[src/rtl/stage_two_pkg.sv]
// -----------------------------------------------------------------------------
// stage_two_pkg
// Shared types and constants for the execute stage (stage_two) of the 16-bit
// pipelined CPU: operand width, MUL/DIV iteration count, memory-control and
// ALU operand structs, ALU control encoding and the MUL/DIV sequencer states.
// -----------------------------------------------------------------------------
package stage_two_pkg;

    localparam int DATA_W      = 16;
    localparam int MULDIV_ITER = DATA_W;
    localparam int INSTR_W     = 16;
    localparam int SHAMT_W     = $clog2(DATA_W);

    // Memory control carried alongside the instruction.
    typedef struct packed {
        logic mem2r;
        logic memwr;
    } memc_t;

    // ALU operand pair as delivered by fetch/decode.
    typedef struct packed {
        logic [DATA_W-1:0] a;
        logic [DATA_W-1:0] b;
    } alu_in_t;

    typedef enum logic [3:0] {
        ADD = 4'd0,
        SUB = 4'd1,
        AND = 4'd2,
        OR  = 4'd3,
        SLL = 4'd4,
        SRL = 4'd5,
        MUL = 4'd6,
        DIV = 4'd7
    } control_e;

    typedef enum logic [1:0] {
        IDLE = 2'd0,
        RUN  = 2'd1,
        DONE = 2'd2
    } muldiv_state_e;

endpackage

[src/rtl/stage_two_if.sv]
// -----------------------------------------------------------------------------
// stage_two_if
// Bundle between fetch/decode (master) and the execute stage (slave).
//   in_*      : flopped stage-one outputs consumed by execute
//   s3_data   : stage-three writeback data (R1 forwarding source)
//   busy      : stall request back to stage one
//   out_*     : flopped execute results for stage three
//   div0      : divide-by-zero flag, overflow : signed ADD/SUB overflow
// -----------------------------------------------------------------------------
interface stage_two_if;
    import stage_two_pkg::*;

    memc_t                 in_memc;
    logic                  in_reg_wr;
    alu_in_t               in_alu;
    control_e              in_alu_ctrl;
    logic                  in_haz1;
    logic                  in_haz2;
    logic                  in_haz8;
    logic                  in_R0_en;
    logic [INSTR_W-1:0]    in_instr;
    logic [DATA_W-1:0]     in_R1_data;
    logic [2*DATA_W-1:0]   s3_data;

    logic                  busy;
    logic [2*DATA_W-1:0]   out_alu;
    memc_t                 out_memc;
    logic                  out_reg_wr;
    logic                  out_R0_en;
    logic [INSTR_W-1:0]    out_instr;
    logic [DATA_W-1:0]     out_R1_data;
    logic                  div0;
    logic                  overflow;

    modport master (
        output in_memc, in_reg_wr, in_alu, in_alu_ctrl, in_haz1, in_haz2,
               in_haz8, in_R0_en, in_instr, in_R1_data, s3_data,
        input  busy, out_alu, out_memc, out_reg_wr, out_R0_en, out_instr,
               out_R1_data, div0, overflow
    );

    modport slave (
        input  in_memc, in_reg_wr, in_alu, in_alu_ctrl, in_haz1, in_haz2,
               in_haz8, in_R0_en, in_instr, in_R1_data, s3_data,
        output busy, out_alu, out_memc, out_reg_wr, out_R0_en, out_instr,
               out_R1_data, div0, overflow
    );

endinterface

[src/rtl/stage_two_muldiv_seq.sv]
// -----------------------------------------------------------------------------
// muldiv_seq
// Iterative unsigned multiply (shift-add) and restoring divide sequencer.
// Ports:
//   clk, rst  : clock, synchronous active-high reset
//   hold      : freeze all state (halt_sys)
//   start     : MUL/DIV requested by the instruction currently presented
//   op        : 1 = DIV, 0 = MUL
//   a, b      : forwarded operands
//   busy      : RUN, or IDLE with a pending start
//   accept    : start is taken this cycle (if not held)
//   done      : in DONE; result/div0 valid
//   result    : MUL product, or DIV {remainder, quotient}
//   div0      : DIV with b == 0
// -----------------------------------------------------------------------------
module muldiv_seq
    import stage_two_pkg::*;
#(
    parameter int DATA_W      = stage_two_pkg::DATA_W,
    parameter int MULDIV_ITER = stage_two_pkg::MULDIV_ITER
) (
    input  logic                clk,
    input  logic                rst,
    input  logic                hold,
    input  logic                start,
    input  logic                op,
    input  logic [DATA_W-1:0]   a,
    input  logic [DATA_W-1:0]   b,
    output logic                busy,
    output logic                accept,
    output logic                done,
    output logic [2*DATA_W-1:0] result,
    output logic                div0
);

    localparam int CNT_W = $clog2(MULDIV_ITER);

    muldiv_state_e       state_q, state_d;
    logic [CNT_W-1:0]    cnt_q, cnt_d;
    // MUL: {partial product, remaining multiplier}; DIV: {remainder, quotient}.
    logic [2*DATA_W-1:0] work_q, work_d;
    // Multiplicand (MUL) or divisor (DIV).
    logic [DATA_W-1:0]   opnd_q, opnd_d;
    logic                is_div_q, is_div_d;
    logic                div0_q, div0_d;

    logic [DATA_W:0]     mul_sum;
    logic [2*DATA_W-1:0] mul_next;
    logic [DATA_W:0]     div_shift;
    logic [DATA_W:0]     div_diff;
    logic [2*DATA_W-1:0] div_next;

    // One shift-add step: add multiplicand when the low multiplier bit is set,
    // then shift the carry/product/multiplier chain right by one.
    assign mul_sum  = {1'b0, work_q[2*DATA_W-1:DATA_W]}
                    + (work_q[0] ? {1'b0, opnd_q} : '0);
    assign mul_next = {mul_sum, work_q[DATA_W-1:1]};

    // One restoring step: shift next dividend bit into the remainder, keep the
    // difference only when it did not go negative.
    assign div_shift = {work_q[2*DATA_W-1:DATA_W], work_q[DATA_W-1]};
    assign div_diff  = div_shift - {1'b0, opnd_q};
    assign div_next  = div_diff[DATA_W]
                     ? {div_shift[DATA_W-1:0], work_q[DATA_W-2:0], 1'b0}
                     : {div_diff[DATA_W-1:0],  work_q[DATA_W-2:0], 1'b1};

    always_comb begin
        // NOTE: every signal driven here gets a default first, so no path leaves
        // it unassigned and no latch is inferred.
        state_d  = state_q;
        cnt_d    = cnt_q;
        work_d   = work_q;
        opnd_d   = opnd_q;
        is_div_d = is_div_q;
        div0_d   = div0_q;
        accept   = 1'b0;

        case (state_q)
            IDLE: begin
                if (start) begin
                    accept   = 1'b1;
                    cnt_d    = '0;
                    is_div_d = op;
                    div0_d   = 1'b0;
                    if (op && (b == '0)) begin
                        // Divide by zero: no iterations, fixed result.
                        work_d  = {a, {DATA_W{1'b1}}};
                        opnd_d  = b;
                        div0_d  = 1'b1;
                        state_d = DONE;
                    end else begin
                        work_d  = op ? {{DATA_W{1'b0}}, a} : {{DATA_W{1'b0}}, b};
                        opnd_d  = op ? b : a;
                        state_d = RUN;
                    end
                end
            end
            RUN: begin
                work_d = is_div_q ? div_next : mul_next;
                cnt_d  = cnt_q + 1'b1;
                if (cnt_q == CNT_W'(MULDIV_ITER - 1)) begin
                    state_d = DONE;
                end
            end
            DONE: begin
                // The same instruction is still presented here; never restart.
                state_d = IDLE;
            end
            default: begin
                state_d = IDLE;
            end
        endcase
    end

    always_ff @(posedge clk) begin
        // NOTE: flops use non-blocking assignment so every register samples the
        // pre-edge values regardless of statement order.
        if (rst) begin
            state_q  <= IDLE;
            cnt_q    <= '0;
            work_q   <= '0;
            opnd_q   <= '0;
            is_div_q <= 1'b0;
            div0_q   <= 1'b0;
        end else if (!hold) begin
            state_q  <= state_d;
            cnt_q    <= cnt_d;
            work_q   <= work_d;
            opnd_q   <= opnd_d;
            is_div_q <= is_div_d;
            div0_q   <= div0_d;
        end
    end

    assign busy   = (state_q == RUN) || ((state_q == IDLE) && start);
    assign done   = (state_q == DONE);
    assign result = work_q;
    assign div0   = div0_q;

endmodule

[src/rtl/stage_two.sv]
// -----------------------------------------------------------------------------
// stage_two
// Execute stage of the 16-bit pipelined CPU. Resolves execute forwarding
// (haz1/haz2 from the previous result, haz8 from stage-three data), runs the
// single-cycle ALU, and hands MUL/DIV to the iterative muldiv_seq while holding
// stage one through busy. All results are flopped for stage three.
// Ports:
//   clk       : rising-edge clock
//   rst       : synchronous, active-high reset (wins over halt_sys)
//   halt_sys  : freeze all state and outputs
//   bus       : stage_two_if.slave (in_* from stage one, out_*/busy/flags out)
// Build option:
//   FAST_MUL_EN : when defined, MUL is a single-cycle combinational multiply;
//                 DIV stays iterative.
// -----------------------------------------------------------------------------
module stage_two
    import stage_two_pkg::*;
(
    input  logic       clk,
    input  logic       rst,
    input  logic       halt_sys,
    stage_two_if.slave bus
);

    localparam int MSB = DATA_W - 1;

    // Output registers.
    logic [2*DATA_W-1:0] out_alu_q, out_alu_d;
    memc_t               out_memc_q, out_memc_d;
    logic                out_reg_wr_q, out_reg_wr_d;
    logic                out_r0_en_q, out_r0_en_d;
    logic [INSTR_W-1:0]  out_instr_q, out_instr_d;
    logic [DATA_W-1:0]   out_r1_q, out_r1_d;
    logic                div0_q, div0_d;
    logic                overflow_q, overflow_d;

    // Fields captured when a MUL/DIV is accepted, replayed in DONE.
    memc_t               lat_memc_q, lat_memc_d;
    logic                lat_reg_wr_q, lat_reg_wr_d;
    logic                lat_r0_en_q, lat_r0_en_d;
    logic [INSTR_W-1:0]  lat_instr_q, lat_instr_d;
    logic [DATA_W-1:0]   lat_r1_q, lat_r1_d;

    logic [DATA_W-1:0]   op_a, op_b, r1_fwd;
    logic [DATA_W-1:0]   add_r, sub_r;
    logic [2*DATA_W-1:0] alu_res;
    logic                alu_ovf;

    logic                seq_req, seq_op, seq_busy, seq_accept, seq_done, seq_div0;
    logic [2*DATA_W-1:0] seq_result;

    // Forwarding is resolved before any operand use.
    assign op_a   = bus.in_haz1 ? out_alu_q[DATA_W-1:0]   : bus.in_alu.a;
    assign op_b   = bus.in_haz2 ? out_alu_q[DATA_W-1:0]   : bus.in_alu.b;
    assign r1_fwd = bus.in_haz8 ? bus.s3_data[DATA_W-1:0] : bus.in_R1_data;

`ifdef FAST_MUL_EN
    assign seq_req = (bus.in_alu_ctrl == DIV);
`else
    assign seq_req = (bus.in_alu_ctrl == MUL) || (bus.in_alu_ctrl == DIV);
`endif
    assign seq_op  = (bus.in_alu_ctrl == DIV);

    muldiv_seq #(
        .DATA_W      (DATA_W),
        .MULDIV_ITER (MULDIV_ITER)
    ) u_muldiv_seq (
        .clk    (clk),
        .rst    (rst),
        .hold   (halt_sys),
        .start  (seq_req),
        .op     (seq_op),
        .a      (op_a),
        .b      (op_b),
        .busy   (seq_busy),
        .accept (seq_accept),
        .done   (seq_done),
        .result (seq_result),
        .div0   (seq_div0)
    );

    assign add_r = op_a + op_b;
    assign sub_r = op_a - op_b;

    // Single-cycle ALU; results are zero-extended to the full result bus.
    always_comb begin
        alu_res = '0;
        alu_ovf = 1'b0;
        case (bus.in_alu_ctrl)
            ADD: begin
                alu_res = {{DATA_W{1'b0}}, add_r};
                alu_ovf = (op_a[MSB] == op_b[MSB]) && (add_r[MSB] != op_a[MSB]);
            end
            SUB: begin
                alu_res = {{DATA_W{1'b0}}, sub_r};
                alu_ovf = (op_a[MSB] != op_b[MSB]) && (sub_r[MSB] != op_a[MSB]);
            end
            AND: alu_res = {{DATA_W{1'b0}}, op_a & op_b};
            OR:  alu_res = {{DATA_W{1'b0}}, op_a | op_b};
            SLL: alu_res = {{DATA_W{1'b0}}, op_a << op_b[SHAMT_W-1:0]};
            SRL: alu_res = {{DATA_W{1'b0}}, op_a >> op_b[SHAMT_W-1:0]};
`ifdef FAST_MUL_EN
            MUL: alu_res = (2*DATA_W)'(op_a) * (2*DATA_W)'(op_b);
`endif
            default: alu_res = '0;
        endcase
    end

    always_comb begin
        lat_memc_d   = lat_memc_q;
        lat_reg_wr_d = lat_reg_wr_q;
        lat_r0_en_d  = lat_r0_en_q;
        lat_instr_d  = lat_instr_q;
        lat_r1_d     = lat_r1_q;
        if (seq_accept) begin
            lat_memc_d   = bus.in_memc;
            lat_reg_wr_d = bus.in_reg_wr;
            lat_r0_en_d  = bus.in_R0_en;
            lat_instr_d  = bus.in_instr;
            lat_r1_d     = r1_fwd;
        end
    end

    // Output selection: finished MUL/DIV, bubble while busy, else ALU result.
    always_comb begin
        out_alu_d    = '0;
        out_memc_d   = '0;
        out_reg_wr_d = 1'b0;
        out_r0_en_d  = 1'b0;
        out_instr_d  = '0;
        out_r1_d     = '0;
        div0_d       = 1'b0;
        overflow_d   = 1'b0;
        if (seq_done) begin
            out_alu_d    = seq_result;
            out_memc_d   = lat_memc_q;
            out_reg_wr_d = lat_reg_wr_q;
            out_r0_en_d  = lat_r0_en_q;
            out_instr_d  = lat_instr_q;
            out_r1_d     = lat_r1_q;
            div0_d       = seq_div0;
        end else if (!seq_busy) begin
            out_alu_d    = alu_res;
            out_memc_d   = bus.in_memc;
            out_reg_wr_d = bus.in_reg_wr;
            out_r0_en_d  = bus.in_R0_en;
            out_instr_d  = bus.in_instr;
            out_r1_d     = r1_fwd;
            overflow_d   = alu_ovf;
        end
    end

    always_ff @(posedge clk) begin
        if (rst) begin
            out_alu_q    <= '0;
            out_memc_q   <= '0;
            out_reg_wr_q <= 1'b0;
            out_r0_en_q  <= 1'b0;
            out_instr_q  <= '0;
            out_r1_q     <= '0;
            div0_q       <= 1'b0;
            overflow_q   <= 1'b0;
            lat_memc_q   <= '0;
            lat_reg_wr_q <= 1'b0;
            lat_r0_en_q  <= 1'b0;
            lat_instr_q  <= '0;
            lat_r1_q     <= '0;
        end else if (!halt_sys) begin
            out_alu_q    <= out_alu_d;
            out_memc_q   <= out_memc_d;
            out_reg_wr_q <= out_reg_wr_d;
            out_r0_en_q  <= out_r0_en_d;
            out_instr_q  <= out_instr_d;
            out_r1_q     <= out_r1_d;
            div0_q       <= div0_d;
            overflow_q   <= overflow_d;
            lat_memc_q   <= lat_memc_d;
            lat_reg_wr_q <= lat_reg_wr_d;
            lat_r0_en_q  <= lat_r0_en_d;
            lat_instr_q  <= lat_instr_d;
            lat_r1_q     <= lat_r1_d;
        end
    end

    assign bus.busy        = seq_busy;
    assign bus.out_alu     = out_alu_q;
    assign bus.out_memc    = out_memc_q;
    assign bus.out_reg_wr  = out_reg_wr_q;
    assign bus.out_R0_en   = out_r0_en_q;
    assign bus.out_instr   = out_instr_q;
    assign bus.out_R1_data = out_r1_q;
    assign bus.div0        = div0_q;
    assign bus.overflow    = overflow_q;

endmodule

[src/flat_wrapper.sv]
// flat-port wrapper written by rule: the top's interface ports become plain ports
module stage_two_flat import stage_two_pkg::*;
  (clk, rst, halt_sys, bus_in_memc, bus_in_reg_wr, bus_in_alu, bus_in_alu_ctrl, bus_in_haz1, bus_in_haz2, bus_in_haz8, bus_in_R0_en, bus_in_instr, bus_in_R1_data, bus_s3_data, bus_busy, bus_out_alu, bus_out_memc, bus_out_reg_wr, bus_out_R0_en, bus_out_instr, bus_out_R1_data, bus_div0, bus_overflow);
  stage_two_if bus_i ();
  input  logic clk;
  input  logic rst;
  input  logic halt_sys;
  input wire logic [$bits(bus_i.in_memc)-1:0] bus_in_memc;
  input wire logic [$bits(bus_i.in_reg_wr)-1:0] bus_in_reg_wr;
  input wire logic [$bits(bus_i.in_alu)-1:0] bus_in_alu;
  input wire logic [$bits(bus_i.in_alu_ctrl)-1:0] bus_in_alu_ctrl;
  input wire logic [$bits(bus_i.in_haz1)-1:0] bus_in_haz1;
  input wire logic [$bits(bus_i.in_haz2)-1:0] bus_in_haz2;
  input wire logic [$bits(bus_i.in_haz8)-1:0] bus_in_haz8;
  input wire logic [$bits(bus_i.in_R0_en)-1:0] bus_in_R0_en;
  input wire logic [$bits(bus_i.in_instr)-1:0] bus_in_instr;
  input wire logic [$bits(bus_i.in_R1_data)-1:0] bus_in_R1_data;
  input wire logic [$bits(bus_i.s3_data)-1:0] bus_s3_data;
  output wire logic [$bits(bus_i.busy)-1:0] bus_busy;
  output wire logic [$bits(bus_i.out_alu)-1:0] bus_out_alu;
  output wire logic [$bits(bus_i.out_memc)-1:0] bus_out_memc;
  output wire logic [$bits(bus_i.out_reg_wr)-1:0] bus_out_reg_wr;
  output wire logic [$bits(bus_i.out_R0_en)-1:0] bus_out_R0_en;
  output wire logic [$bits(bus_i.out_instr)-1:0] bus_out_instr;
  output wire logic [$bits(bus_i.out_R1_data)-1:0] bus_out_R1_data;
  output wire logic [$bits(bus_i.div0)-1:0] bus_div0;
  output wire logic [$bits(bus_i.overflow)-1:0] bus_overflow;
  assign bus_i.in_memc = bus_in_memc;
  assign bus_i.in_reg_wr = bus_in_reg_wr;
  assign bus_i.in_alu = bus_in_alu;
  assign bus_i.in_alu_ctrl = bus_in_alu_ctrl;
  assign bus_i.in_haz1 = bus_in_haz1;
  assign bus_i.in_haz2 = bus_in_haz2;
  assign bus_i.in_haz8 = bus_in_haz8;
  assign bus_i.in_R0_en = bus_in_R0_en;
  assign bus_i.in_instr = bus_in_instr;
  assign bus_i.in_R1_data = bus_in_R1_data;
  assign bus_i.s3_data = bus_s3_data;
  assign bus_busy = bus_i.busy;
  assign bus_out_alu = bus_i.out_alu;
  assign bus_out_memc = bus_i.out_memc;
  assign bus_out_reg_wr = bus_i.out_reg_wr;
  assign bus_out_R0_en = bus_i.out_R0_en;
  assign bus_out_instr = bus_i.out_instr;
  assign bus_out_R1_data = bus_i.out_R1_data;
  assign bus_div0 = bus_i.div0;
  assign bus_overflow = bus_i.overflow;
  stage_two u_core (.clk(clk), .rst(rst), .halt_sys(halt_sys), .bus(bus_i));
endmodule
[config.mk]
export PLATFORM = ihp-sg13g2
export DESIGN_NAME = stage_two_flat
export DESIGN_NICKNAME = d
export VERILOG_FILES = /design/src/rtl/stage_two_pkg.sv /design/src/rtl/stage_two_if.sv /design/src/rtl/stage_two_muldiv_seq.sv /design/src/rtl/stage_two.sv /design/src/flat_wrapper.sv
export SDC_FILE = /design/constraint.sdc
export NUM_CORES = 1
export LEC_CHECK = 0
export CAP_MARGIN = 20
export CORE_AREA = 35 35 359 201
export CTS_CLUSTER_SIZE = 4
export DETAILED_ROUTE_END_ITERATION = 16
export DIE_AREA = 0 0 394 236
export DONT_BUFFER_PORTS = 1
export HOLD_SLACK_MARGIN = 0.03
export PLACE_DENSITY = 0.69
export SLEW_MARGIN = 20
export SYNTH_ARGS = -nofsm -noshare
export SYNTH_HDL_FRONTEND = slang
export SYNTH_SLANG_ARGS = --single-unit
[constraint.sdc]
create_clock -name clk -period 3.45 [get_ports clk]
set_input_delay 0.1725 -clock clk [delete_from_list [all_inputs] [get_ports clk]]
set_output_delay 0.1725 -clock clk [all_outputs]
set_load 0.005 [all_outputs]
# After elaboration in Yosys (flattened, before gate mapping)
# Cells that the tools add are included.
[classes]
addsub = 5
mul = 0
n_div = 0
n_lt_le_gt_ge = 0
eq_ne = 16
shifts = 2
muxes = 38
bitwise_logic = 3
reduce_logical = 14
[op_table]
columns = ["op", "n"]
rows = [
  ["$mux 16", 12],
  ["$mux 32", 5],
  ["$pmux 16 s6", 1],
  ["$pmux 32 s2", 1],
  ["$add 16x17->17", 1],
  ["$sub 17x16->17", 1],
  ["$add 16x16->16", 1],
  ["$and 16x16->16", 1],
  ["$eq 4x3->1 const B", 4],
  ["$logic_not 16->1", 1],
  ["$or 16x16->16", 1],
  ["$shl 16x4->16", 1],
  ["$shr 16x4->16", 1],
  ["$sub 16x16->16", 1],
  ["$mux 1", 10],
  ["$mux 2", 5],
  ["$reduce_and 3->1", 3],
  ["$eq 4x2->1 const B", 2],
  ["$pmux 4 s2", 1],
  ["$add 4x1->4 const B", 1],
  ["$eq 4x1->1 const B", 1],
  ["$eq 4x4->1 const B", 1],
  ["$logic_and 1x1->1", 4],
  ["$logic_not 4->1", 1],
  ["other kinds (13)", 17],
]
[word_totals]
ff_bits = 162
latchBits = 0
ramBits = 0
mem_bits_ro = 0
output_inout_bits = 71
memories = 0

# Longest topological paths before layout
# Gate-level depths: netlist (run 1).
[depth]
word_depth = 7
ltp_mapped = 18

# By module
# From an unflattened synthesis (run 1), not the netlist that was laid out.
[hier_totals]
cells_unflattened = 1940
hier_area_um2 = 25650.9
[modules_own_cells]
columns = ["mod", "instances", "cells_each", "area_each_um2"]
rows = [
  ["stage_two", 1, 1146, 15654.0],
  ["muldiv_seq", 1, 794, 9996.9],
]

# Worst setup path after synthesis (run 1)
# OpenSTA, ideal clock, no wires.
[synth_timing]
path_type = "input to register"
from = "input port bus_in_haz2"
to = "register u_core.out_alu_q[15] (netlist: u_core.bus.out_alu[15])"
arrival_time_ns = 2.031
t_required_ns = 3.312
path_slack_ns = 1.281
path_stages = 16
path_buffers = 3
cell_sequence = "buf_8 buf_16 nand2b_1 a21oi_1 nor4_2 o21ai_1 nor4_1 nor4_2 a221oi_1 a21o_1 buf_4 a21o_1 o21ai_1 mux2_1 nand3_1 a221oi_1"
[synth_via]
elab_chain_len = 5
[synth_lines]
columns = ["element", "line_no", "source"]
rows = [
  ["start: declaration", "flat_wrapper.sv:13", "input wire logic [$bits(bus_i.in_haz2)-1:0] bus_in_haz2;"],
  ["$mux 16 (*)", "stage_two.sv:54", "assign op_b = bus.in_haz2 ? out_alu_q[DATA_W-1:0] : bus.in_alu.b;"],
  ["$sub 16x16->16, or another cell as far along", "stage_two.sv:83", "assign sub_r = op_a - op_b;"],
  ["$pmux 16 s6 (*)", "stage_two.sv:89", "case (bus.in_alu_ctrl)"],
  ["$mux 16 (*)", "stage_two.sv:142", "end else if (!seq_busy) begin"],
  ["$mux 32 (*)", "stage_two.sv:134", "if (seq_done) begin"],
  ["end signal: assignment", "stage_two.sv:169", "out_alu_q <= out_alu_d;"],
  ["end: declaration", "stage_two.sv:28", "logic [2*DATA_W-1:0] out_alu_q, out_alu_d;"],
]
# Mark *: on every way between the ends. The rest lies on a longest branch, timed or not.
# A chain may end at the register's enable or synchronous reset.

# Worst setup path in the final report (run 1)
[layout_timing]
from = "register u_core.u_muldiv_seq.opnd_q[0]"
to = "register u_core.u_muldiv_seq.work_q[20] (netlist: u_core.u_muldiv_seq.result[20])"
[layout_via]
elab_chain_len = 4
[layout_lines]
columns = ["element", "line_no", "source"]
rows = [
  ["start: declaration", "stage_two_muldiv_seq.sv:43", "logic [DATA_W-1:0] opnd_q, opnd_d;"],
  ["start signal: assignment", "stage_two_muldiv_seq.sv:129", "opnd_q <= opnd_d;"],
  ["$mux 16 / $sub 17x16->17 (equally long branches)", "stage_two_muldiv_seq.sv:56, stage_two_muldiv_seq.sv:62", ""],
  ["$add 16x17->17 / $mux 32 (equally long branches)", "stage_two_muldiv_seq.sv:56, stage_two_muldiv_seq.sv:64", ""],
  ["$mux 32 (*)", "stage_two_muldiv_seq.sv:99", "work_d = is_div_q ? div_next : mul_next;"],
  ["$pmux 32 s2 (*)", "stage_two_muldiv_seq.sv:78", "case (state_q)"],
  ["end signal: assignment", "stage_two_muldiv_seq.sv:128", "work_q <= work_d;"],
  ["end: declaration", "stage_two_muldiv_seq.sv:41", "logic [2*DATA_W-1:0] work_q, work_d;"],
]
# Marked as above.

==> metrics.yaml, run 1 <==
status: "finished with violations"
violations: "hold timing, fanout limit"
r2r_cells: 15
switching_share_pct: 21.0
synth_comb_area_leader: "simple AND/OR/NAND/NOR gates"
drv_slew: 0
htreeDepth: 5
place_area_um2: 25200
fp.dieH_um: 236
worstPathMaxFanout: 8
drc: 0
via_count: 14300
final-seq-area_um2: 7940
synth-seq-cells: 162
syn_avg_cell_area_um2: 13.2
antenna_found_initial: 0
period_needed_ps: 2830
dp_hpwl_um: 56900
drt-initial-drc-count: 1006
power.switching_uw: 1330
final_area_um2: 27800
hold_ws_ps: -31.7
critPathTopFamily: "compound AO/OA/AOI/OAI gates"
maxCapViolCount: 0
min_to: "u_core.bus.out_alu[28]"
crit_required_ps: 3610
fin_ws_ps: 618
dpl_worst_slack_ps: 684
cp.buffers_inverters: 2
grt_pass1_vias: 14400
cts_resized: 0
intPower_uw: 4970
final_antenna_net_count: 0
synth_warnings: 1
crit_type: "flip-flop to flip-flop"
peakVddDrop_mv: 37.0
gr-total-overflow: 0
r2r_start: "u_core.u_muldiv_seq.opnd_q[0]"
cp_common_cell: "a221oi_1"
fin_setup_tns_ps: 0
wire_per_inst_um: 34.5
setup_viol: 0
synth_ff_type: "dfrbpq_1"
powerDensity_nw_per_um2: 227
final_nets: 2175
holdPathStages: 1
vias_per_cell: 6.93
min_period_over_period_pct: 82.1
yosysUniqueCellTypes: 43
wl_um: 71300
die_area_um2: 93000
synth_compound_area_share_pct: 23.1
synthSimpleGateAreaFrac_pct: 24.6
track_usage_pct: 9.71
share_seq_of_total_power_pct: 42.3
r2r_setup_slack_ps: 620
critPathArrivalTime_ps: 3000
ctsLongestPathBuffers: 3
postSynthCellCount: 1924
gp_congestion: 0.595
rsz0062_at_grt: "false"
hp-start: "rst"
holdCritPathClass: "primary input to flip-flop"
clock_sinks: 162
grt_max_degree: 153
io_buffers: 0
dr.pass1.iters: 5
cts_tree: "built"
cellLeakagePower_uw: 1.68
pwr-share-comb_pct: 12.4
clk_pin_slew_worst_paths_ps: 20
clock_latency_ps: 300
grt_pass1_wl_um: 104000
cts_setup_buffers: 0
multi_input_area_um2: 14800
cpMaxStageDelayCell: "a21o_1"
cts.hold.buffers_added: 22
ys_seq_area_share_pct: 31.2
r2r_end: "u_core.u_muldiv_seq.result[20]"
n_tap_cell: 0
drive_above_1_share_pct: 4.07
hold_viol_final: 52
die-width_um: 394
synth_mux_area_share_pct: 5.22
finish.utilization_pct: 52.8
power_frac_clock_pct: 45.2
max_freq_mhz: 353
ios: 181
cts-root-buf: "buf_16"
area_growth_syn_to_layout_pct: 9.34
nFillCells: 3083
syn-cell-area_um2: 25400
cts_buffers: 49
worstSetupStartpointType: "flip-flop"
rows: 43
tightest_slew_ps: 659
crit_chain: "nor2b_1 -> a221oi_1 -> o21ai_1 -> a21oi_2 -> a21o_1 -> a221oi_1 -> a221oi_1 -> nor3_1 -> xnor2_1 -> buf_1 -> buf_1 -> nor2_1 -> xnor2_1 -> a221oi_1 -> a21oi_1"
start_util_pct: 48.3
fin_worst_skew_ps: 10.6
cp-end-kind: "flip-flop"
maxSlewHeadroom_pct: 73.7
core_um2: 52600
synth_xor_area_share_pct: 5.20
antennaDiodeCount: 0
drv_fanout: 1
critPathMaxStageDelay_ps: 240
## cells in the final DEF, fill, tap and decap left out, types with 13 or more instances in the layout
cell type	Yosys	final
tiehi	1	162
a21o_1	31	31
xnor2_1	72	72
nor4_1	14	14
nor2b_1	57	57
nand2_1	198	198
and2_1	27	27
xor2_1	19	19
nor3_1	65	65
a22oi_1	92	92
nand4_1	13	13
nor2_1	257	257
dlygate4sd3_1	0	22
dfrbpq_1	162	162
buf_16	4	49
and3_1	17	17
nand2b_1	44	44
buf_1	164	145
inv_1	31	33
or2_1	16	16
mux2_1	72	72
nand3_1	20	20
o21ai_1	148	148
a21oi_1	201	201
a221oi_1	85	85
## worst max path at each step
stage	slack [ps]	to	cells after the start	startpoint
2_1_floorplan	1280	u_core.bus.out_alu[15]	16	bus_in_haz2
3_3_place_gp	770	u_core.u_muldiv_seq.result[20]	15	u_core.u_muldiv_seq.opnd_q[0]
3_5_place_dp	680	u_core.u_muldiv_seq.result[20]	15	u_core.u_muldiv_seq.opnd_q[0]
4_1_cts	710	u_core.u_muldiv_seq.result[20]	15	u_core.u_muldiv_seq.opnd_q[0]
5_1_grt	360	u_core.u_muldiv_seq.result[20]	15	u_core.u_muldiv_seq.opnd_q[0]
6_report	620	u_core.u_muldiv_seq.result[20]	15	u_core.u_muldiv_seq.opnd_q[0]
## Yosys cell counts (4+ instances only)
master,count,area [um2]
buf_8,20,472
xnor2_1,72,1050
a22oi_1,92,998
nor2_1,257,1870
buf_16,4,181
nor3_1,65,590
dfrbpq_1,162,7940
mux2_1,72,1310
nand3_1,20,181
and2_1,27,245
inv_1,31,169
a21o_1,31,394
a21oi_2,6,87.1
inv_2,5,36.3
buf_1,164,1190
and3_1,17,216
xor2_1,19,276
o21ai_1,148,1340
buf_4,26,377
nand2b_1,44,399
buf_2,26,236
a21oi_1,201,1820
nor4_1,14,152
nand4_1,13,142
nor2b_1,57,517
nor2_2,5,54.4
nand2_1,198,1440
or2_1,16,145
a221oi_1,85,1230
## flip-flops by register name, summed over array words and instances (netlist names), 4 cells and up
signal                      cells
u_core.lat_r1_q                16
u_core.bus.out_alu             32
u_core.u_muldiv_seq.opnd_q     16
u_core.lat_instr_q             16
u_core.bus.out_R1_data         16
u_core.u_muldiv_seq.result     32
u_core.u_muldiv_seq.cnt_q       4
u_core.bus.out_instr           16
## through the flow
| stage | total power [uW] | cells |
|---|---|---|
| 2_1_floorplan | 3300 | 2085 |
| 3_3_place_gp | 3390 | 1992 |
| 3_5_place_dp | 3410 | 1992 |
| 4_1_cts | 6280 | 2065 |
| 5_1_grt | 6450 | 2065 |
| 6_report | 6300 | 2065 |
## worst reg2reg max path, stage delays in order, from the launching register on
cell and delay, ps:
dfrbpq_1 220, nor2b_1 190, a221oi_1 160, o21ai_1 160, a21oi_2 140, a21o_1 240, a221oi_1 180, a221oi_1 110
nor3_1 150, xnor2_1 190, buf_1 230, buf_1 220, nor2_1 80, xnor2_1 100, a221oi_1 220, a21oi_1 110
## cell type report
cell class                 count  area share [%]
multi-input combinational   1482            53.2
sequential                   162            28.6
clock buffer                  49            8.00
timing repair buffer         169            5.14
tie                          162            4.23
inverter                      39           0.855
clock inverter                 2          0.0392
## cells by family after synthesis
kind of cell	Yosys count
buffers and inverters	279
XOR/XNOR	91
multiplexers	73
other	1
AO/OA/AOI/OAI	563
flip-flops	162
AND/OR/NAND/NOR	755
## power groups by stage
stage / sequential [uW] / clock [uW] / combinational (uW)
after floorplan: 2660 / 0 / 642
after global placement: 2680 / 0 / 709
after detailed placement: 2690 / 0 / 724
after CTS: 2670 / 2860 / 748
after global routing: 2670 / 2950 / 832
final: 2670 / 2850 / 782
## metal layers
layer	routed length, um	global-route usage (%)	up-vias
Metal3	36300	18.6	638
Metal4	3450	0.182	105
Metal2	29400	19.1	6667
Metal1	-	-	6906
Metal5	2130	0.857	-
Power figures use the tool's default switching activity.
==> run 2, diff against run 1 <==
Settings changed: ABC_AREA set to 1, CORE_AREA 35 35 359 201 to 35 35 348 195, DIE_AREA 0 0 394 236 to 0 0 383 230, PLACE_DENSITY 0.69 to 0.7.
Clock period 3.45 ns to 2.9 ns, I/O delays scaled along.
==> metrics.yaml, run 2 <==
fin_worst_skew_ps: 22.9
wl_metal3_um: 28700
dpl_worst_slack_ps: 385
cts_buffers: 49
synth_ff_type: "dfrbpq_1"
drt-initial-drc-count: 986
fin_ws_ps: 342
layoutNonFillerInstCount: 2167
final_nets: 2277
fp.dieH_um: 230
wl_um: 63200
ys_seq_area_share_pct: 33.4
syn-cell-area_um2: 23800
min_period_over_period_pct: 88.2
drv_slew: 0
synth_comb_area_leader: "simple AND/OR/NAND/NOR gates"
drc: 0
peakVddDrop_mv: 6.00
core_um2: 48500
wl_metal2_um: 30800
powerDensity_nw_per_um2: 277
dp_hpwl_um: 48800
drive_above_1_share_pct: 6.65
track_usage_pct: 9.02
ctsLongestPathBuffers: 3
synthSimpleGateAreaFrac_pct: 27.5
yosysUniqueCellTypes: 35
ios: 181
start_util_pct: 49.0
via_count: 13700
fin_setup_tns_ps: 0
dr.pass1.iters: 4
synth_compound_area_share_pct: 24.7
cts-root-buf: "buf_16"
hold_viol_final: 2
critPathArrivalTime_ps: 2710
gp_congestion: 0.545
crit_type: "flip-flop to flip-flop"
dp_cells: 2075
max_freq_mhz: 391
area_growth_syn_to_layout_pct: 13.5
vias_per_cell: 6.34
synth_warnings: 1
clock_latency_ps: 310
synth_area_leader_cell: "dfrbpq_1"
wl_metal4_um: 3680
yosys-top-cells-count: "nand2_1, a21oi_1, nor2_1"
nFillCells: 2878
htreeDepth: 5
drv_fanout: 1
tightest_slew_ps: 877
final_antenna_net_count: 0
maxSlewHeadroom_pct: 65.0
io_buffers: 0
die-width_um: 383
n_tap_cell: 0
grt_max_degree: 106
setup_viol: 0
violations: "hold timing, fanout limit"
clock_sinks: 162
antennaDiodeCount: 0
netlist_top_cells_area: "dfrbpq_1, a21oi_1, nand2_1"
synth_mux_area_share_pct: 1.22
gr-total-overflow: 0
hold_ws_ps: -3.27
syn_avg_cell_area_um2: 12.0
status: "finished with violations"
grt_pass1_wl_um: 92900
cts_tree: "built"
final_cell_mix: "nand2_1, a21oi_1, nor2_1"
antenna_found_initial: 0
rsz0062_at_grt: "false"
cts_setup_buffers: 0
die_area_um2: 88100
worstSetupStartpointType: "flip-flop"
postSynthCellCount: 1976
grt_pass1_vias: 13200
maxCapViolCount: 0
cp-end-kind: "flip-flop"
final_common_cell: "nand2_1"
holdCritPathClass: "primary input to flip-flop"
synth.most_common_cell: "nand2_1"
crit_required_ps: 3050
synth-seq-cells: 162
synth_xor_area_share_pct: 1.59
wire_per_inst_um: 29.1
worstPathMaxFanout: 8
netlist.area_leader.share_pct: 33.4
rows: 41
clk_pin_slew_worst_paths_ps: 20
cellLeakagePower_uw: 1.46
period_needed_ps: 2560
## run 2: cell types whose count changed in the layout (fill, tap and decap cells not counted), sizes merged, moves of 24 or more
cell,before,now
mux2,73,16
a221oi,85,42
nor2b,59,13
nand3,20,106
xnor2,72,22
nor3,67,31
nor2,262,238
a21oi,207,269
nand2,201,338
inv,41,206
## run 2: power breakdown
part	switching, uW	internal [uW]
clock	911	2450
sequential	51.5	3150
combinational	605	295
total	1570	5890
## run 2: per-layer routing
metal | vias to the layer above | track usage (%) | part of all wire (%)
Metal1 | 6914 | - | -
Metal2 | 6324 | 21.6 | 49
Metal3 | 495 | 14.9 | 45
Metal4 | 12 | 0.367 | 5.8
Metal5 | - | 0 | 0.10
## run 2: worst paths after layout
kind | from | slack, ps | cells after the start | end
max reg2reg | u_core.u_muldiv_seq.result[16] | 340 | 25 | u_core.u_muldiv_seq.result[19]
min reg2reg | u_core.u_muldiv_seq.cnt_q[3] | 280 | 2 | u_core.u_muldiv_seq.cnt_q[3]
max | u_core.u_muldiv_seq.result[16] | 340 | 25 | u_core.u_muldiv_seq.result[19]
min | halt_sys | -3 | 1 | u_core.bus.out_alu[10]
## run 2: through the flow
stage                     total power [uW]  util [%]  hold slack (ps)  cell area [um2]
after floorplan                       3910         -              251            24900
after global placement                4040      49.9              258            24200
after detailed placement              4050      49.9              261            24200
after CTS                             7470      55.4             30.5            26900
after global routing                  7700      55.6             38.2            27000
final                                 7460      55.6            -3.27            27000
## run 2: timing repair
action | CTS | global route
endpoints found under the hold margin | 103 | 0
hold buffers | 25 | 0
gates resized for setup | 0 | 0
## run 2: kinds of logic after synthesis
| family | count (synthesis) |
|---|---|
| buffers and inverters | 389 |
| AO/OA/AOI/OAI | 583 |
| AND/OR/NAND/NOR | 799 |
| flip-flops | 162 |
| other | 1 |
| multiplexers | 16 |
| XOR/XNOR | 26 |
## run 2: area by class of cell
class	count	area [um2]	share of cell area, %
clock inverter	2	10.9	0.0404
timing repair buffer	164	1420	5.27
multi-input combinational	1424	13100	48.5
inverter	204	1130	4.19
clock buffer	49	2220	8.24
sequential	162	7940	29.4
tie	162	1180	4.36
## run 2: critical path: stages (launching register included)
cell and delay (ps):
dfrbpq_1 270, nor2_2 80, o21ai_1 170, nand2_2 80, nand2_2 50, nand2_2 50
nand2_2 50, nand2_2 60, nand2_2 40, nand3_1 110, nand2_2 60, nand3_1 110
nand2_2 60, nand3_1 120, nand2_2 60, nand3_1 110, nand2_2 50, nand3_1 100
nand2_2 70, nand3_1 80, nand2_1 90, buf_1 220, nand2_1 90, nand3_1 50
nand3_1 80, a21oi_1 100
==> run 3, diff against run 2 <==
Settings changed: CORE_AREA 35 35 348 195 to 35 35 344 193, DIE_AREA 0 0 383 230 to 0 0 379 228, SYNTH_HIERARCHICAL set to 1.
==> metrics.yaml, run 3 <==
final_nets: 2281
max_freq_mhz: 371
dpl_worst_slack_ps: 263
grt_max_degree: 83
io_buffers: 0
hold_viol_final: 0
power.switching_uw: 1720
final_antenna_net_count: 0
intPower_uw: 5970
critPathArrivalTime_ps: 2860
powerDensity_nw_per_um2: 282
nFillCells: 2717
cts_buffers: 49
tightest_slew_ps: 512
setup_viol: 0
fp.dieH_um: 228
netlist_top_cells_area: "dfrbpq_1, a21oi_1, nand2_1"
cts-root-buf: "buf_16"
drv_fanout: 1
fin_ws_ps: 204
peakVddDrop_mv: 9.87
crit_required_ps: 3060
gp_congestion: 0.549
netlist.area_leader.share_pct: 34.2
syn-cell-area_um2: 23200
grt_pass1_wl_um: 96100
wire_per_inst_um: 30.2
via_count: 13800
clock_latency_ps: 300
final_common_cell: "nand2_1"
violations: "fanout limit"
ios: 181
cp-end-kind: "flip-flop"
min_period_over_period_pct: 93.0
drive_above_1_share_pct: 8.15
vias_per_cell: 6.33
share_seq_of_total_power_pct: 41.9
area_growth_syn_to_layout_pct: 17.5
maxCapViolCount: 0
drt-initial-drc-count: 851
cellLeakagePower_uw: 1.43
htreeDepth: 5
status: "finished with violations"
core_um2: 47800
syn_avg_cell_area_um2: 12.2
die-width_um: 379
switching_share_pct: 22.4
holdCritPathClass: "primary input to flip-flop"
pwr-share-comb_pct: 14.2
die_area_um2: 86400
drv_slew: 0
n_tap_cell: 0
wl_um: 65800
synth_ff_type: "dfrbpq_1"
final_cell_mix: "nand2_1, a21oi_1, inv_1"
clock_sinks: 162
synth_warnings: 5
hold_ws_ps: 8.18
start_util_pct: 48.5
synth-seq-cells: 162
yosys-top-cells-count: "nand2_1, a21oi_1, inv_1"
worstSetupStartpointType: "flip-flop"
dr.pass1.iters: 5
crit_type: "flip-flop to flip-flop"
dp_hpwl_um: 51000
gr-total-overflow: 0
ys_seq_area_share_pct: 34.2
drc: 0
synth_area_leader_cell: "dfrbpq_1"
synth.most_common_cell: "nand2_1"
track_usage_pct: 9.51
p_total_uw: 7700
cts_tree: "built"
worstPathMaxFanout: 8
clk_pin_slew_worst_paths_ps: 20
period_needed_ps: 2700
antenna_found_initial: 1
grt_pass1_vias: 13800
fin_worst_skew_ps: 22.3
yosysUniqueCellTypes: 36
ctsLongestPathBuffers: 3
maxSlewHeadroom_pct: 79.6
postSynthCellCount: 1898
rows: 41
power_frac_clock_pct: 43.9
## run 3: cell types whose count changed in the layout (fill, tap and decap cells not counted), sizes merged, moves of 6 or more
cell         delta
a21o            -6
a21oi          -24
antennanp      +11
dlygate4sd3    +27
inv             +8
mux2           -13
nand2          +14
nand2b         +22
nand3          +16
nor2           -60
nor2b          +13
o21ai          +22
## run 3: cell families (layout without fill, tap and decap cells)
| family | Yosys count | in the layout | share of synthesized area (%) |
|---|---|---|---|
| flops | 162 | 162 | 34.2 |
| xor+xnor | 23 | 23 | 1.44 |
| buf+inv | 337 | 450 | 10.5 |
| mux | 3 | 3 | 0.235 |
| compound gates | 570 | 570 | 24.7 |
| simple gates | 801 | 801 | 28.8 |
| other cells | 2 | 173 | 0.0625 |
## run 3: worst max-delay path, cell delays in order (launching register included)
cell and delay [ps]:
dfrbpq_1 280, inv_4 100, nor3_2 190, a21oi_2 120, o21ai_1 120, buf_2 120
nand2_2 50, nand3_1 80, nand3_1 170, nand3_1 100, nand3_1 160, nand2_2 90
nand2_2 60, o21ai_1 140, nand2_1 100, nand2_2 50, nand3_1 120, nand2_2 60
nand3_1 180, nand2_1 90, nand2_2 60, nand2_2 40, nand2_2 50, a21oi_2 60
## run 3: final timing paths
check / slack (ps) / cells after the start / from / to
worst max register to register: 200 / 23 / u_core/u_muldiv_seq/result[0] / u_core/u_muldiv_seq/result[31]
worst max-delay path: 200 / 23 / u_core/u_muldiv_seq/result[0] / u_core/u_muldiv_seq/result[31]
worst min register to register: 310 / 2 / u_core/u_muldiv_seq/cnt_q[3] / u_core/u_muldiv_seq/cnt_q[3]
worst min-delay path: 8 / 2 / halt_sys / u_core/bus.out_alu[21]
## run 3: metal layers
| layer | vias up | global-route usage (%) | share of wire, % | wire length [um] |
|---|---|---|---|---|
| Metal1 | 6904 | - | - | - |
| Metal2 | 6428 | 20.2 | 46 | 30300 |
| Metal3 | 434 | 17.6 | 50 | 32700 |
| Metal4 | 37 | 0.0781 | 3.0 | 1990 |
| Metal5 | - | 0.396 | 1.3 | 852 |
## run 3: repair_timing
| item | 4_1_cts | 5_1_grt |
|---|---|---|
| hold buffers | 48 | 4 |
| hold endpoints to repair | 116 | 3 |
| endpoints found under the setup margin | 0 | 2 |
| resized for setup | 0 | 0 |
| setup buffers | 0 | 1 |
## run 3: cell type report
| class | count | area [um2] | area share, % |
|---|---|---|---|
| inverter | 212 | 1200 | 4.42 |
| timing repair buffer | 187 | 1840 | 6.73 |
| sequential | 162 | 7940 | 29.1 |
| clock inverter | 2 | 10.9 | 0.0399 |
| antenna | 11 | 59.9 | 0.220 |
| clock buffer | 49 | 2220 | 8.15 |
| multi-input combinational | 1397 | 12800 | 47.0 |
| tie | 162 | 1180 | 4.31 |
## run 3: stage by stage
stage	cells	util, %	area, um2	setup TNS (ps)
floorplan	2058	-	24400	0
global placement	2053	50.2	24000	0
detailed placement	2053	50.2	24000	0
CTS	2152	56.5	27000	0
global route	2182	57.0	27300	-20.6
finish	2182	57.0	27300	0
## run 3: power by group through the flow
stage	clock [uW]	combinational (uW)	sequential (uW)
after floorplan	0	811	3210
after global routing	3500	1190	3240
final	3380	1090	3230
after detailed placement	0	976	3250
after CTS	3410	1050	3230
after global placement	0	948	3250
